$ cat src/rtl/h14tx_pattern_gen.sv
// rtl/h14tx_pattern_gen.sv - video test pattern generator, fixed 2-cycle latency.
// Define H14TX_PATTERN_ANIM_EN to build the frame counter and moving-bar pattern.
module h14tx_pattern_gen #(
  parameter int BitWidth    = 11,
  parameter int BitHeight   = 10,
  parameter int Width       = 1280,
  parameter int Height      = 720,
  parameter int Depth       = 8,
  parameter int CheckerLog2 = 5
) (
  input  logic                      pixel_clk,
  input  logic                      rst,
  input  logic                      de,
  input  logic [BitWidth-1:0]       x,
  input  logic [BitHeight-1:0]      y,
  input  logic [2:0]                mode,
  input  logic [3*Depth-1:0]        solid,
  output logic [2:0][Depth-1:0]     rgb,
  output logic                      rgb_de,
  output logic [7:0]                frame_cnt
);

  localparam int BarW = (Width / 8 > 0) ? Width / 8 : 1;

  typedef enum logic [2:0] {
    MODE_SOLID = 3'd0,
    MODE_GRAD  = 3'd1,
    MODE_BARS  = 3'd2,
    MODE_CHECK = 3'd3,
    MODE_MOVE  = 3'd4
  } mode_e;

  mode_e active_mode, req_mode, eff_mode, s1_mode;

  logic frame_start, frame_end;
  logic [3:0] bar_idx, bar_idx_n;
  logic [BitWidth-1:0] bar_pos, bar_pos_n;
  logic [Depth-1:0] grad_r, grad_g;
  logic in_bar;

  logic                 s1_de;
  logic [3*Depth-1:0]   s1_solid;
  logic [Depth-1:0]     s1_grad_r, s1_grad_g;
  logic [3:0]           s1_bar;
  logic                 s1_chk;
  logic                 s1_in_bar;
  logic [2:0][Depth-1:0] pix;

  assign frame_start = de && (x == '0) && (y == '0);
  assign frame_end   = de && (x == BitWidth'(Width - 1)) && (y == BitHeight'(Height - 1));

  // Unsupported codes collapse to solid before latching, so later stages see only valid modes.
  always_comb begin
    req_mode = MODE_SOLID;
    case (mode)
      3'd1: req_mode = MODE_GRAD;
      3'd2: req_mode = MODE_BARS;
      3'd3: req_mode = MODE_CHECK;
`ifdef H14TX_PATTERN_ANIM_EN
      3'd4: req_mode = MODE_MOVE;
`endif
      default: req_mode = MODE_SOLID;
    endcase
  end

  // The frame-start pixel itself already renders with the newly requested mode.
  assign eff_mode = frame_start ? req_mode : active_mode;

  generate
    if (Depth <= BitWidth) begin : g_gx
      assign grad_r = x[BitWidth-1 -: Depth];
    end else begin : g_gx_pad
      assign grad_r = {x, {(Depth - BitWidth){1'b0}}};
    end
    if (Depth <= BitHeight) begin : g_gy
      assign grad_g = y[BitHeight-1 -: Depth];
    end else begin : g_gy_pad
      assign grad_g = {y, {(Depth - BitHeight){1'b0}}};
    end
  endgenerate

  // Bar index tracks the scan position by counting pixels; index 8 means past the last bar.
  always_comb begin
    bar_idx_n = bar_idx;
    bar_pos_n = bar_pos;
    if (x == '0) begin
      bar_idx_n = 4'd0;
      bar_pos_n = '0;
    end else if (bar_pos == BitWidth'(BarW - 1)) begin
      bar_pos_n = '0;
      if (bar_idx != 4'd8) bar_idx_n = bar_idx + 4'd1;
    end else begin
      bar_pos_n = bar_pos + 1'b1;
    end
  end

  always_ff @(posedge pixel_clk) begin
    if (rst) begin
      bar_idx <= 4'd0;
      bar_pos <= '0;
    end else if (de) begin
      bar_idx <= bar_idx_n;
      bar_pos <= bar_pos_n;
    end
  end

`ifdef H14TX_PATTERN_ANIM_EN
  logic [7:0]            fc;
  logic [BitWidth:0]     bar_start, start_sum, start_next;
  logic [BitWidth+1:0]   xe, se, dist;

  // Bar origin follows 4*frame_cnt modulo Width incrementally, avoiding a divider.
  assign start_sum  = bar_start + (BitWidth+1)'(4);
  assign start_next = (start_sum >= (BitWidth+1)'(Width)) ?
                      start_sum - (BitWidth+1)'(Width) : start_sum;

  always_ff @(posedge pixel_clk) begin
    if (rst) begin
      fc        <= 8'd0;
      bar_start <= '0;
    end else if (frame_end) begin
      fc        <= fc + 8'd1;
      bar_start <= (fc == 8'hFF) ? '0 : start_next;
    end
  end

  assign xe     = {2'b00, x};
  assign se     = {1'b0, bar_start};
  assign dist   = (xe >= se) ? xe - se : xe + (BitWidth+2)'(Width) - se;
  assign in_bar = (dist < (BitWidth+2)'(16));
  assign frame_cnt = fc;
`else
  assign in_bar    = 1'b0;
  assign frame_cnt = 8'd0;
`endif

  always_ff @(posedge pixel_clk) begin
    if (rst) begin
      active_mode <= MODE_SOLID;
      s1_de       <= 1'b0;
      s1_mode     <= MODE_SOLID;
      s1_solid    <= '0;
      s1_grad_r   <= '0;
      s1_grad_g   <= '0;
      s1_bar      <= 4'd0;
      s1_chk      <= 1'b0;
      s1_in_bar   <= 1'b0;
    end else begin
      if (frame_start) active_mode <= req_mode;
      s1_de     <= de;
      s1_mode   <= eff_mode;
      s1_solid  <= solid;
      s1_grad_r <= grad_r;
      s1_grad_g <= grad_g;
      s1_bar    <= bar_idx_n;
      s1_chk    <= x[CheckerLog2] ^ y[CheckerLog2];
      s1_in_bar <= in_bar;
    end
  end

  always_comb begin
    pix = '0;
    case (s1_mode)
      MODE_GRAD: begin
        pix[2] = s1_grad_r;
        pix[1] = s1_grad_g;
      end
      MODE_BARS: begin
        if (!s1_bar[3]) begin
          pix[2] = {Depth{~s1_bar[1]}};
          pix[1] = {Depth{~s1_bar[2]}};
          pix[0] = {Depth{~s1_bar[0]}};
        end
      end
      MODE_CHECK: begin
        pix = {3{{Depth{~s1_chk}}}};
      end
      MODE_MOVE: begin
        pix = {3{{Depth{s1_in_bar}}}};
      end
      default: begin
        pix = s1_solid;
      end
    endcase
    if (!s1_de) pix = '0;
  end

  always_ff @(posedge pixel_clk) begin
    if (rst) begin
      rgb    <= '0;
      rgb_de <= 1'b0;
    end else begin
      rgb    <= pix;
      rgb_de <= s1_de;
    end
  end

endmodule

$ cat config.mk
export PLATFORM = asap7
export DESIGN_NAME = h14tx_pattern_gen
export DESIGN_NICKNAME = d
export VERILOG_FILES = /design/src/rtl/h14tx_pattern_gen.sv
export SDC_FILE = /design/constraint.sdc
export NUM_CORES = 1
export LEC_CHECK = 0
export ABC_AREA = 1
export BUFFER_PORTS_ARGS = -buffer_cell BUFx4_ASAP7_75t_R
export CORE_ASPECT_RATIO = 0.8
export CORE_UTILIZATION = 35
export CORNER = BC
export CTS_CLUSTER_DIAMETER = 20
export DETAILED_ROUTE_END_ITERATION = 16
export HOLD_SLACK_MARGIN = 8.0
export PLACE_DENSITY_LB_ADDON = 0.3
export RECOVER_POWER = 100
export SKIP_LAST_GASP = 1
export SYNTH_ARGS = -nofsm -noshare
export SYNTH_HDL_FRONTEND = slang
export SYNTH_SLANG_ARGS = --single-unit
export TNS_END_PERCENT = 20
$ cat constraint.sdc
# times in ps, capacitances in fF
create_clock -name pixel_clk -period 205 [get_ports pixel_clk]
set_input_delay 30.75 -clock pixel_clk [delete_from_list [all_inputs] [get_ports pixel_clk]]
set_output_delay 30.75 -clock pixel_clk [all_outputs]
set_load 1 [all_outputs]
# --- Word level (Yosys, flattened, before mapping) ---
# Cells that the tools add are included.
word_totals:
  register_bits: 89
  in_bits: 51
  output_inout_bits: 33
classes:
  n_addsub: 2
  n_eq_ne: 9
  muxes: 9
  bitwise: 6
  reduce_logical: 6
ops:
  columns: ["op", "count"]
  rows:
  - ["one-hot mux 16 bit (4 select lines)", 1]
  - ["two-way mux 24 bit", 1]
  - ["one-hot mux 8 bit (3 select lines)", 1]
  - ["two-way mux 11 bit", 2]
  - ["== test 3 x 2 -> 1 bit, second input constant", 4]
  - ["two-way mux 4 bit", 3]
  - ["adder 11 x 1 -> 11 bit, second input constant", 1]
  - ["== test 11 x 8 -> 1 bit, second input constant", 1]
  - ["zero test 11 bit", 1]
  - ["zero test 10 bit", 1]
  - ["== test 3 x 1 -> 1 bit, second input constant", 2]
  - ["one-hot mux 2 bit (3 select lines)", 1]
  - ["NOT 1 bit", 5]
  - ["adder 4 x 1 -> 4 bit, second input constant", 1]
  - ["inequality test 4 bit, second input constant", 1]
  - ["OR reduction 2 bit", 2]
  - ["== test 3 bit, second input constant", 1]
  - ["logical AND 1 bit", 2]
  - ["bitwise XOR 1 bit", 1]

# --- Depth between registers and ports, before layout ---
# Gate-level depths: netlist of run 1.
logic_depth:
  depth_word: 4
  depth_mapped: 8
  ltp_nobuf: 8

# --- Worst setup path before layout of run 1 ---
# No wires, ideal clock.
synth_timing:
  kind: "register -> register"
  startpoint: "register bar_pos[6]"
  endpoint: "register bar_idx[0]"
  setup_time_ps: 15.1
  arrival_ps: 146.4
  required_ps: 189.9
  setup_slack_ps: 43.6
  path_stages_with_launch: 9
  path_buffers: 0
  period_less_slack_ps: 161.4
  cell_sequence: "DFFHQNx1 > NAND2x2 > INVx1 > NAND2x1 > NOR2x2 > NAND2x2 > AND2x2 > OAI21x1 > AOI21x1"
synth_between:
  elab_chain_len: 3
synth_rtl:
  columns: ["element", "line", "source"]
  rows:
  - ["start: declaration", "37", "logic [BitWidth-1:0] bar_pos, bar_pos_n;"]
  - ["start signal: assignment", "103", "bar_pos <= bar_pos_n;"]
  - ["== test 11 x 8 -> 1 bit", "89", "end else if (bar_pos == BitWidth'(BarW - 1)) begin"]
  - ["two-way mux 4 bit", "89", null]
  - ["two-way mux 4 bit", "86", "if (x == '0) begin"]
  - ["end signal: assignment", "102", "bar_idx <= bar_idx_n;"]
  - ["end: declaration", "36", "logic [3:0] bar_idx, bar_idx_n;"]
# No other way between the ends.
# A chain may end at the register's enable or synchronous reset.

# --- Worst setup path in the final report of run 1 ---
# Same ends and word-level chain as after synthesis.

==> results of run 1 <==
[worst max-delay path, delay by kind of cell, from the launching register on]
kind	cells	cell delay, ps
and+or+nand+nor	5	79
DFF	1	54
AOI/OAI and AO/OA	2	21
buffers and inverters	1	8
[worst max-delay path by stage]
stage,end
3_3_place_gp,bar_pos[8]
5_1_grt,bar_pos[10]
4_1_cts,bar_pos[8]
6_report,bar_idx[0]
3_5_place_dp,bar_pos[8]
2_1_floorplan,bar_idx[0]
[power by group through the flow]
stage                     Combinational (mW)  Clock, mW  Sequential (mW)
after floorplan                       0.0882          0            0.697
after global placement                 0.133          0            0.698
after detailed placement               0.133          0            0.698
after CTS                              0.152      0.470            0.675
after global routing                   0.170      0.491            0.675
final                                  0.163      0.464            0.675
[cell usage in the layout, fill, tap and decap left out, types with 7 or more instances in the layout]
cell type	count
DFFHQNx1	88
INVx1	86
BUFx4	82
BUFx2	79
AND2x2	47
AOI21x1	33
NOR2x1	32
NAND2x1	22
AOI22x1	16
AND3x1	12
AO21x1	8
TIELOx1	8
OAI21x1	7
[cell type report]
class	instances	area (sq um)
Sequential cell	88	25.7
Fill cell	764	79.1
Clock buffer	16	2.08
Timing Repair Buffer	154	13.5
Inverter	88	3.89
Tie cell	8	0.350
Tap cell	80	2.33
Multi-Input combinational cell	208	21.8
[stage by stage]
step | worst slack, ps | area, sq um | utilization
detailed placement | 32.2 | 62.5 | 0.420
global placement | 31.7 | 62.5 | 0.420
global route | 24.4 | 69.6 | 0.468
finish | 31.3 | 69.6 | 0.468
floorplan | 43.6 | 53.6 | -
CTS | 36.2 | 67.8 | 0.456
[state kept, by name (all words and copies together), names as in the netlist]
signal / count
rgb: 24
s1_solid: 24
bar_pos: 11
s1_grad_g: 8
s1_grad_r: 8
bar_idx: 4
s1_bar: 4
s1_mode: 2
rgb_de: 1
s1_chk: 1
s1_de: 1
[cells by family after synthesis]
| group | Yosys count |
|---|---|
| compound gates | 64 |
| other cells | 1 |
| flops | 88 |
| simple gates | 137 |
| buf+inv | 109 |
| xor+xnor | 7 |
[routing by layer]
metal,vias up,global-route usage
M1,1520,-
M2,1757,0.124
M3,139,0.108
M4,57,0.0227
M5,0,0.0303
M6,0,0
M7,-,0
==> out/qor.yml, run 1 <==
synth.distinct_cells: 27
synth_most_common_cell: "DFFHQNx1"
rsz0062_at_grt: "no"
combPwrFrac: 0.125
dr_wl_m3_um: 440
ant_nets: 0
relSlewSlack: 0.639
grt-ovfl-total: 0
hp-start: "solid[16]"
rows: 40
hpwl_um: 701
p_switching_uw: 293
cp.required_ps: 244
grt_pass1_vias: 3389
seq_power_share: 0.518
dr_wl_m4_um: 57
hold_path.class: "in2reg"
cts.hold.buffers_added: 44
vias_per_cell: 5.41
cts_post_setup_buffers_inserted: 0
tightest_slew_ps: 116
cts_tree: "done"
report.power.total_mw: 1.30
ctsHtreeMaxLevel: 3
ys.flop_type: "DFFHQNx1"
fin_setup_tns_ps: 0
cap_violations: 0
grt_usage: 0.0578
core_sq_um: 149
vdd_ir_drop_max_mv: 5.05
crit_path_cell_trace: "NAND2x2 -> INVx1 -> NAND2x1 -> NOR2x2 -> NAND2x1 -> AND2x2 -> OAI21x1 -> AOI21x1"
cellLeakagePower_nw: 41.9
postSynthRegisterBits: 88
io_buffers: 75
top_layer: "M5"
synth_seq_area_share: 0.481
cts_buffers: 9
async_flop_share: 0
first_pass_iters: 5
synth_comb_area_leader: "simple AND/OR/NAND/NOR gates"
layout.cells.non_filler: 642
cpMaxStageDelayCell: "DFFHQNx1"
switching_share: 0.225
io_pins: 84
clk_latency_ps: 48
finalHoldViolCount: 0
drive_gt1_frac: 0.416
slowest_delay_ps: 54
cp.arrival_ps: 212
worst_setup_path_start_kind: "flip-flop"
synth-xor-area-share: 0.0211
fp.dieH_um: 13.0
synth_area_sq_um: 53.3
synth_top_area_share: 0.481
antennaDiodeCount: 0
root_buffer: "BUFx4"
whs_ps: 10.7
synthCells: 406
rrSetupSlack_ps: 31
numClockSinks: 88
grt_pass1_wl_um: 1490
r2r_end: "bar_idx[0]"
synthTopCellsByCount: "DFFHQNx1 (88), INVx1 (84), AND2x2 (47), AOI21x1 (33), NOR2x1 (31)"
whs_endpoint: "s1_solid[16]"
fmax_mhz: 5760
gp_congestion: 0.519
p_int_mw: 1.01
setup_viol: 0
power_density_nw_per_um2: 18700
critPathCaptureType: "flip-flop"
synth_compound_area_frac: 0.144
crit_type: "reg2reg"
initial_core_util: 0.358
hold_depth: 3
drtIter0Drc: 105
layout.nets: 608
routed_wl_um: 960
finClkSkew_ps: 2.74
synth-simple-area-share: 0.247
fin_crit_sh: 0.847
dp_cells: 552
grt_max_degree: 34
worstSetupStartpoint: "bar_pos[6]"
worstPathMaxFanout: 4
areaGrowthSynthToFinish_pct: 30.6
wl_per_cell_um: 1.50
slew_violations: 0
outcome: "complete, no violations"
ys_warn_count: 1
clockBufferDepth: 2
clk_pin_slew_ps: 19
vias: 3473
design.die.area_sq_um: 206
die_w_um: 15.8
crit_top_cell: "NAND2x1"
syn_avg_cell_area_sq_um: 0.131
fin_crit_ps: 174
ctsResizeCount: 0
worst_r2r_path_depth: 8
synthAdderAreaFrac: 0
synth_top_cells_by_area: "DFFHQNx1 (48%), AND2x2 (7.7%), AOI21x1 (7.2%)"
power_frac_clock: 0.357
wl_m2_um: 403
r2r_start: "bar_pos[6]"
yosysTopAreaCell: "DFFHQNx1"
drc: 0
No activity file was read; power rests on OpenSTA's default activity.
==> run 2: changes to the inputs <==
Settings changed: ABC_AREA 1 to 0.
Clock period 205 ps to 161 ps, I/O delays scaled along.
==> run 2 against run 1 <==
The flow now finishes with violations (setup timing). Synthesized cell count shrank 9.6%. Non-clock buffer count grew 34. Cell count down 1.6%. Routed wire length is 6.6% lower. Sequential cell count unchanged. Clock-buffer cell count fell by 3. Global-route usage rose by 0.22 points. Utilization is 2.7 points higher. Final area down 0.59%. Critical path type unchanged.
==> out/qor.yml, run 2 <==
outcome: "finished, violations left"
violations: "setup timing"
setup_slack_ps: -8.19
root_buffer: "BUFx4"
slowest_delay_ps: 40
clk_latency_ps: 48
cts_post_setup_buffers_inserted: 0
cts_buffers: 9
hpwl_um: 669
fmax_mhz: 5910
clk_pin_slew_ps: 21
crit_buf_inv: 1
layout.nets: 600
fin_crit_sh: 1.05
clockBufferDepth: 2
syn_avg_cell_area_sq_um: 0.135
fp.dieH_um: 12.7
antennaDiodeCount: 0
final_cell_mix: "BUFx2 (90), DFFHQNx1 (88), BUFx4 (84)"
initial_core_util: 0.355
setup_viol: 11
ant_nets: 0
gp_congestion: 0.559
synth_area_sq_um: 49.7
slew_violations: 0
crit_path_cell_trace: "OR4x2 -> OR4x2 -> BUFx6f -> OAI21x1 -> AND3x2"
synthTopCellsByCount: "DFFHQNx1 (88), INVx1 (53), AND2x2 (47), OA21x2 (30), NAND2x1 (24)"
design.die.area_sq_um: 194
grt_usage: 0.0600
cap_violations: 0
fill_cells: 675
synth_seq_area_share: 0.517
synthCells: 367
crit_type: "reg2reg"
rrSetupSlack_ps: -8
die_w_um: 15.3
synth_most_common_cell: "DFFHQNx1"
first_pass_iters: 4
io_buffers: 75
reg.largest.list: "rgb: 24 flops, s1_solid: 24 flops, bar_pos: 11 flops"
synth_top_area_share: 0.517
finalHoldViolCount: 0
hold_path.class: "in2reg"
areaGrowthSynthToFinish_pct: 39.3
yosysTopAreaCell: "DFFHQNx1"
async_flop_share: 0
fin_setup_tns_ps: -65.4
drive_gt1_frac: 0.588
finClkSkew_ps: 3.17
crit_top_cell: "OR4x2"
grt_max_degree: 26
layout_commonest_cell: "BUFx2"
vias: 3522
relSlewSlack: 0.761
report.power.total_mw: 1.63
ys_warn_count: 1
grt_pass1_vias: 3448
cp.required_ps: 202
synth.distinct_cells: 24
routed_wl_um: 897
rsz0062_at_grt: "yes"
grt-ovfl-total: 0
numClockSinks: 88
worst_setup_path_start_kind: "flip-flop"
fin_crit_ps: 169
ctsHtreeMaxLevel: 3
drtIter0Drc: 69
critPathCaptureType: "flip-flop"
critPathTopFamily: "simple AND/OR/NAND/NOR gates"
cp.arrival_ps: 210
cpMaxStageDelayCell: "DFFHQNx1"
tightest_slew_ps: 76.5
power_density_nw_per_um2: 23600
drc: 0
cts_tree: "done"
grt_pass1_wl_um: 1510
ctsResizeCount: 0
ys.flop_type: "DFFHQNx1"
wl_per_cell_um: 1.42
vdd_ir_drop_max_mv: 8.10
rows: 39
worstPathMaxFanout: 8
io_pins: 84
vias_per_cell: 5.57
core_sq_um: 140
postSynthRegisterBits: 88
cellLeakagePower_nw: 47.3
synth_top_cells_by_area: "DFFHQNx1 (52%), AND2x2 (8.3%), OA21x2 (6.2%)"
## run 2: cell count changes in the layout (fill, tap and decap cells not counted), sizes merged, moves of 6 or more
cell / before / now
AO21: 8 / 0
AOI21: 33 / 0
AOI22: 16 / 0
BUF: 170 / 201
INV: 88 / 55
NOR2: 37 / 10
OA21: 0 / 30
OA211: 0 / 23
OR2: 1 / 7
OR3: 2 / 12
OR4: 4 / 13
## run 2: logic make-up after synthesis
| family | synth area share |
|---|---|
| DFF | 0.517 |
| buffers and inverters | 0.0828 |
| and+or+nand+nor | 0.248 |
| xor gates and xnor gates | 0.00969 |
| other | 0.000881 |
| AOI/OAI and AO/OA | 0.142 |
## run 2: power breakdown
part | internal [mW] | switching (mW)
sequential | 0.839 | 0.0106
clock | 0.304 | 0.296
combinational | 0.125 | 0.0594
## run 2: timing repair
action	4_1_cts	5_1_grt
hold buffers	83	0
endpoints found under the setup margin	13	13
pin swaps	6	1
endpoints found under the hold margin	42	0
gates cloned	0	0
## run 2: per-stage QoR
stage	cell area (sq um)	hold WS, ps	cells	setup WS [ps]	utilization
after floorplan	50.0	26.3	374	-21.6	-
after global placement	61.0	43.8	533	-12.3	0.436
after detailed placement	61.0	43.9	533	-14.6	0.436
after CTS	69.4	9.21	632	-8.44	0.496
after global routing	69.2	9.05	632	-12.1	0.495
final	69.2	10.6	632	-8.19	0.495
## run 2: final cells by class
| type | instances | area (sq um) | share of cell area |
|---|---|---|---|
| Sequential cell | 88 | 25.7 | 0.371 |
| Multi-Input combinational cell | 201 | 19.9 | 0.287 |
| Timing Repair Buffer | 188 | 16.4 | 0.237 |
| Inverter | 53 | 2.32 | 0.0335 |
| Tap cell | 78 | 2.27 | 0.0329 |
| Clock buffer | 13 | 1.82 | 0.0263 |
| Clock inverter | 3 | 0.525 | 0.00758 |
| Tie cell | 8 | 0.350 | 0.00506 |
## run 2: worst register-to-register path, delay by kind of cell (launching register included)
kind	cells	stage delay, ps
buf+inv	1	18
flops	1	40
compound gates	1	10
simple gates	3	93
## run 2: final timing paths
kind | start | endpoint | cells after the start
min | de | s1_de | 3
max | bar_pos[3] | bar_pos[9] | 5
min reg2reg | s1_solid[4] | rgb[4] | 2
max reg2reg | bar_pos[3] | bar_pos[9] | 5
## run 2: per-layer routing
| layer | wire length, um | track usage | vias to the layer above | share of wire |
|---|---|---|---|---|
| M7 | 0 | 0 | - | 0 |
| M6 | 0 | 0 | 0 | 0 |
| M5 | 36 | 0.0186 | 0 | 0.040 |
| M4 | 89 | 0.0314 | 54 | 0.099 |
| M3 | 415 | 0.114 | 167 | 0.46 |
| M2 | 356 | 0.132 | 1762 | 0.40 |
| M1 | - | - | 1539 | - |
==> run 3: changes to the inputs <==
Settings changed: CORE_UTILIZATION 35 to 45.
==> run 3 against run 2 <==
Utilization grew 14 points. Largest power group unchanged. Maximum frequency shrank 0.29%. Highest routed layer unchanged. Sequential power is essentially flat. Register-to-register slack is essentially flat. Via count grew 0.88%. Combinational power is essentially flat. The run still ends with setup timing unresolved. Sequential share of layout area grew 0.31 points. Die area shrank 19%. Global-route usage grew 1.7 points. Clock-buffer cell count is the same. Critical path depth is the same. First-iteration DRC count shrank 10%.
==> out/qor.yml, run 3 (synthesized netlist as in run 2, its figures left out) <==
layout.nets: 603
grt_max_degree: 28
wl_per_cell_um: 1.46
switching_share: 0.224
hpwl_um: 639
routed_wl_um: 913
initial_core_util: 0.462
p_int_mw: 1.22
finClkSkew_ps: 3.61
first_pass_iters: 4
fill_cells: 545
layout_commonest_cell: "BUFx2"
root_buffer: "BUFx4"
fp.dieH_um: 11.4
vias_per_cell: 5.68
cts_post_setup_buffers_inserted: 0
drive_gt1_frac: 0.591
tightest_slew_ps: 70.9
worst_setup_path_start_kind: "flip-flop"
r2r_start: "bar_pos[3]"
r2r_end: "bar_idx[3]"
place_ws_ps: -16.0
whs_ps: 14.7
finalHoldViolCount: 0
rsz0062_at_grt: "yes"
cts_tree: "done"
final_cell_mix: "BUFx2 (93), DFFHQNx1 (88), BUFx4 (84)"
drtIter0Drc: 62
ant_nets: 0
reg.largest.list: "rgb: 24 flops, s1_solid: 24 flops, bar_pos: 11 flops"
relSlewSlack: 0.779
grt_usage: 0.0769
fmax_mhz: 5890
grt_pass1_wl_um: 1530
worst_r2r_path_depth: 5
combPwrFrac: 0.118
final_cell_area_sq_um: 68.6
grt-ovfl-total: 0
cap_violations: 0
cts_buffers: 9
fin_setup_tns_ps: -68.4
clk_latency_ps: 49
rows: 34
vdd_ir_drop_max_mv: 6.66
layout.cells.non_filler: 625
violations: "setup timing"
fin_crit_ps: 170
cp.arrival_ps: 210
rrSetupSlack_ps: -9
p_switching_uw: 352
cp.required_ps: 201
io_buffers: 75
numClockSinks: 88
place_area_sq_um: 60.8
design.die.area_sq_um: 157
fin_crit_sh: 1.05
antennaDiodeCount: 0
clockBufferDepth: 2
hold_depth: 4
worstSetupStartpoint: "bar_pos[3]"
areaGrowthSynthToFinish_pct: 38.2
hp-start: "solid[7]"
dp_cells: 525
outcome: "finished, violations left"
report.power.total_mw: 1.57
power_frac_clock: 0.340
io_pins: 84
gp_congestion: 0.515
seq_power_share: 0.541
crit_type: "reg2reg"
worstPathMaxFanout: 5
core_sq_um: 108
ctsHtreeMaxLevel: 3
slew_violations: 0
grt_pass1_vias: 3458
critPathCaptureType: "flip-flop"
drc: 0
setup_slack_ps: -8.68
whs_endpoint: "s1_solid[7]"
hold_path.class: "in2reg"
final_core_util: 0.638
power_density_nw_per_um2: 22900
clk_pin_slew_ps: 19
die_w_um: 13.7
cellLeakagePower_nw: 47.2
setup_viol: 12
vias: 3553
-- run 3: layout make-up --
type / count / area (sq um) / area share
Sequential cell: 88 / 25.7 / 0.374
Multi-Input combinational cell: 201 / 19.9 / 0.289
Timing Repair Buffer: 191 / 16.6 / 0.242
Inverter: 53 / 2.32 / 0.0338
Tap cell: 68 / 1.98 / 0.0289
Clock buffer: 13 / 1.57 / 0.0229
Tie cell: 8 / 0.350 / 0.00510
Clock inverter: 3 / 0.262 / 0.00382
-- run 3: repair_timing --
item | CTS | global route
endpoints found under the hold margin | 42 | 1
setup endpoints to repair | 14 | 15
gates resized for setup | 1 | 0
hold buffers | 83 | 1
pin swaps | 7 | 1
-- run 3: layer usage --
metal / routed length, um / GRT usage
M5: 51 / 0.0305
M7: 0 / 0
M6: 0 / 0
M4: 74 / 0.0348
M2: 374 / 0.164
M3: 412 / 0.147
-- run 3: worst max path at each step --
stage | end | slack (ps) | cells past startpoint
finish | bar_idx[3] | -9 | 5
global route | bar_idx[3] | -12 | 5
CTS | s1_bar[2] | -8 | 6
detailed placement | bar_idx[3] | -16 | 5
global placement | bar_idx[3] | -15 | 5
floorplan | bar_pos[6] | -22 | 5
-- run 3: power by group through the flow --
stage	logic, mW	clock network [mW]	registers, mW
CTS	0.186	0.541	0.850
floorplan	0.0823	0	0.879
detailed placement	0.144	0	0.881
finish	0.186	0.534	0.850
global route	0.195	0.562	0.850
global placement	0.143	0	0.880
-- run 3: worst max-delay path: stages (launching register included) --
cell and delay [ps]:
DFFHQNx1 41, OR4x2 37, BUFx6f 16, OR4x2 35, OAI21x1 12, OA211x2 21
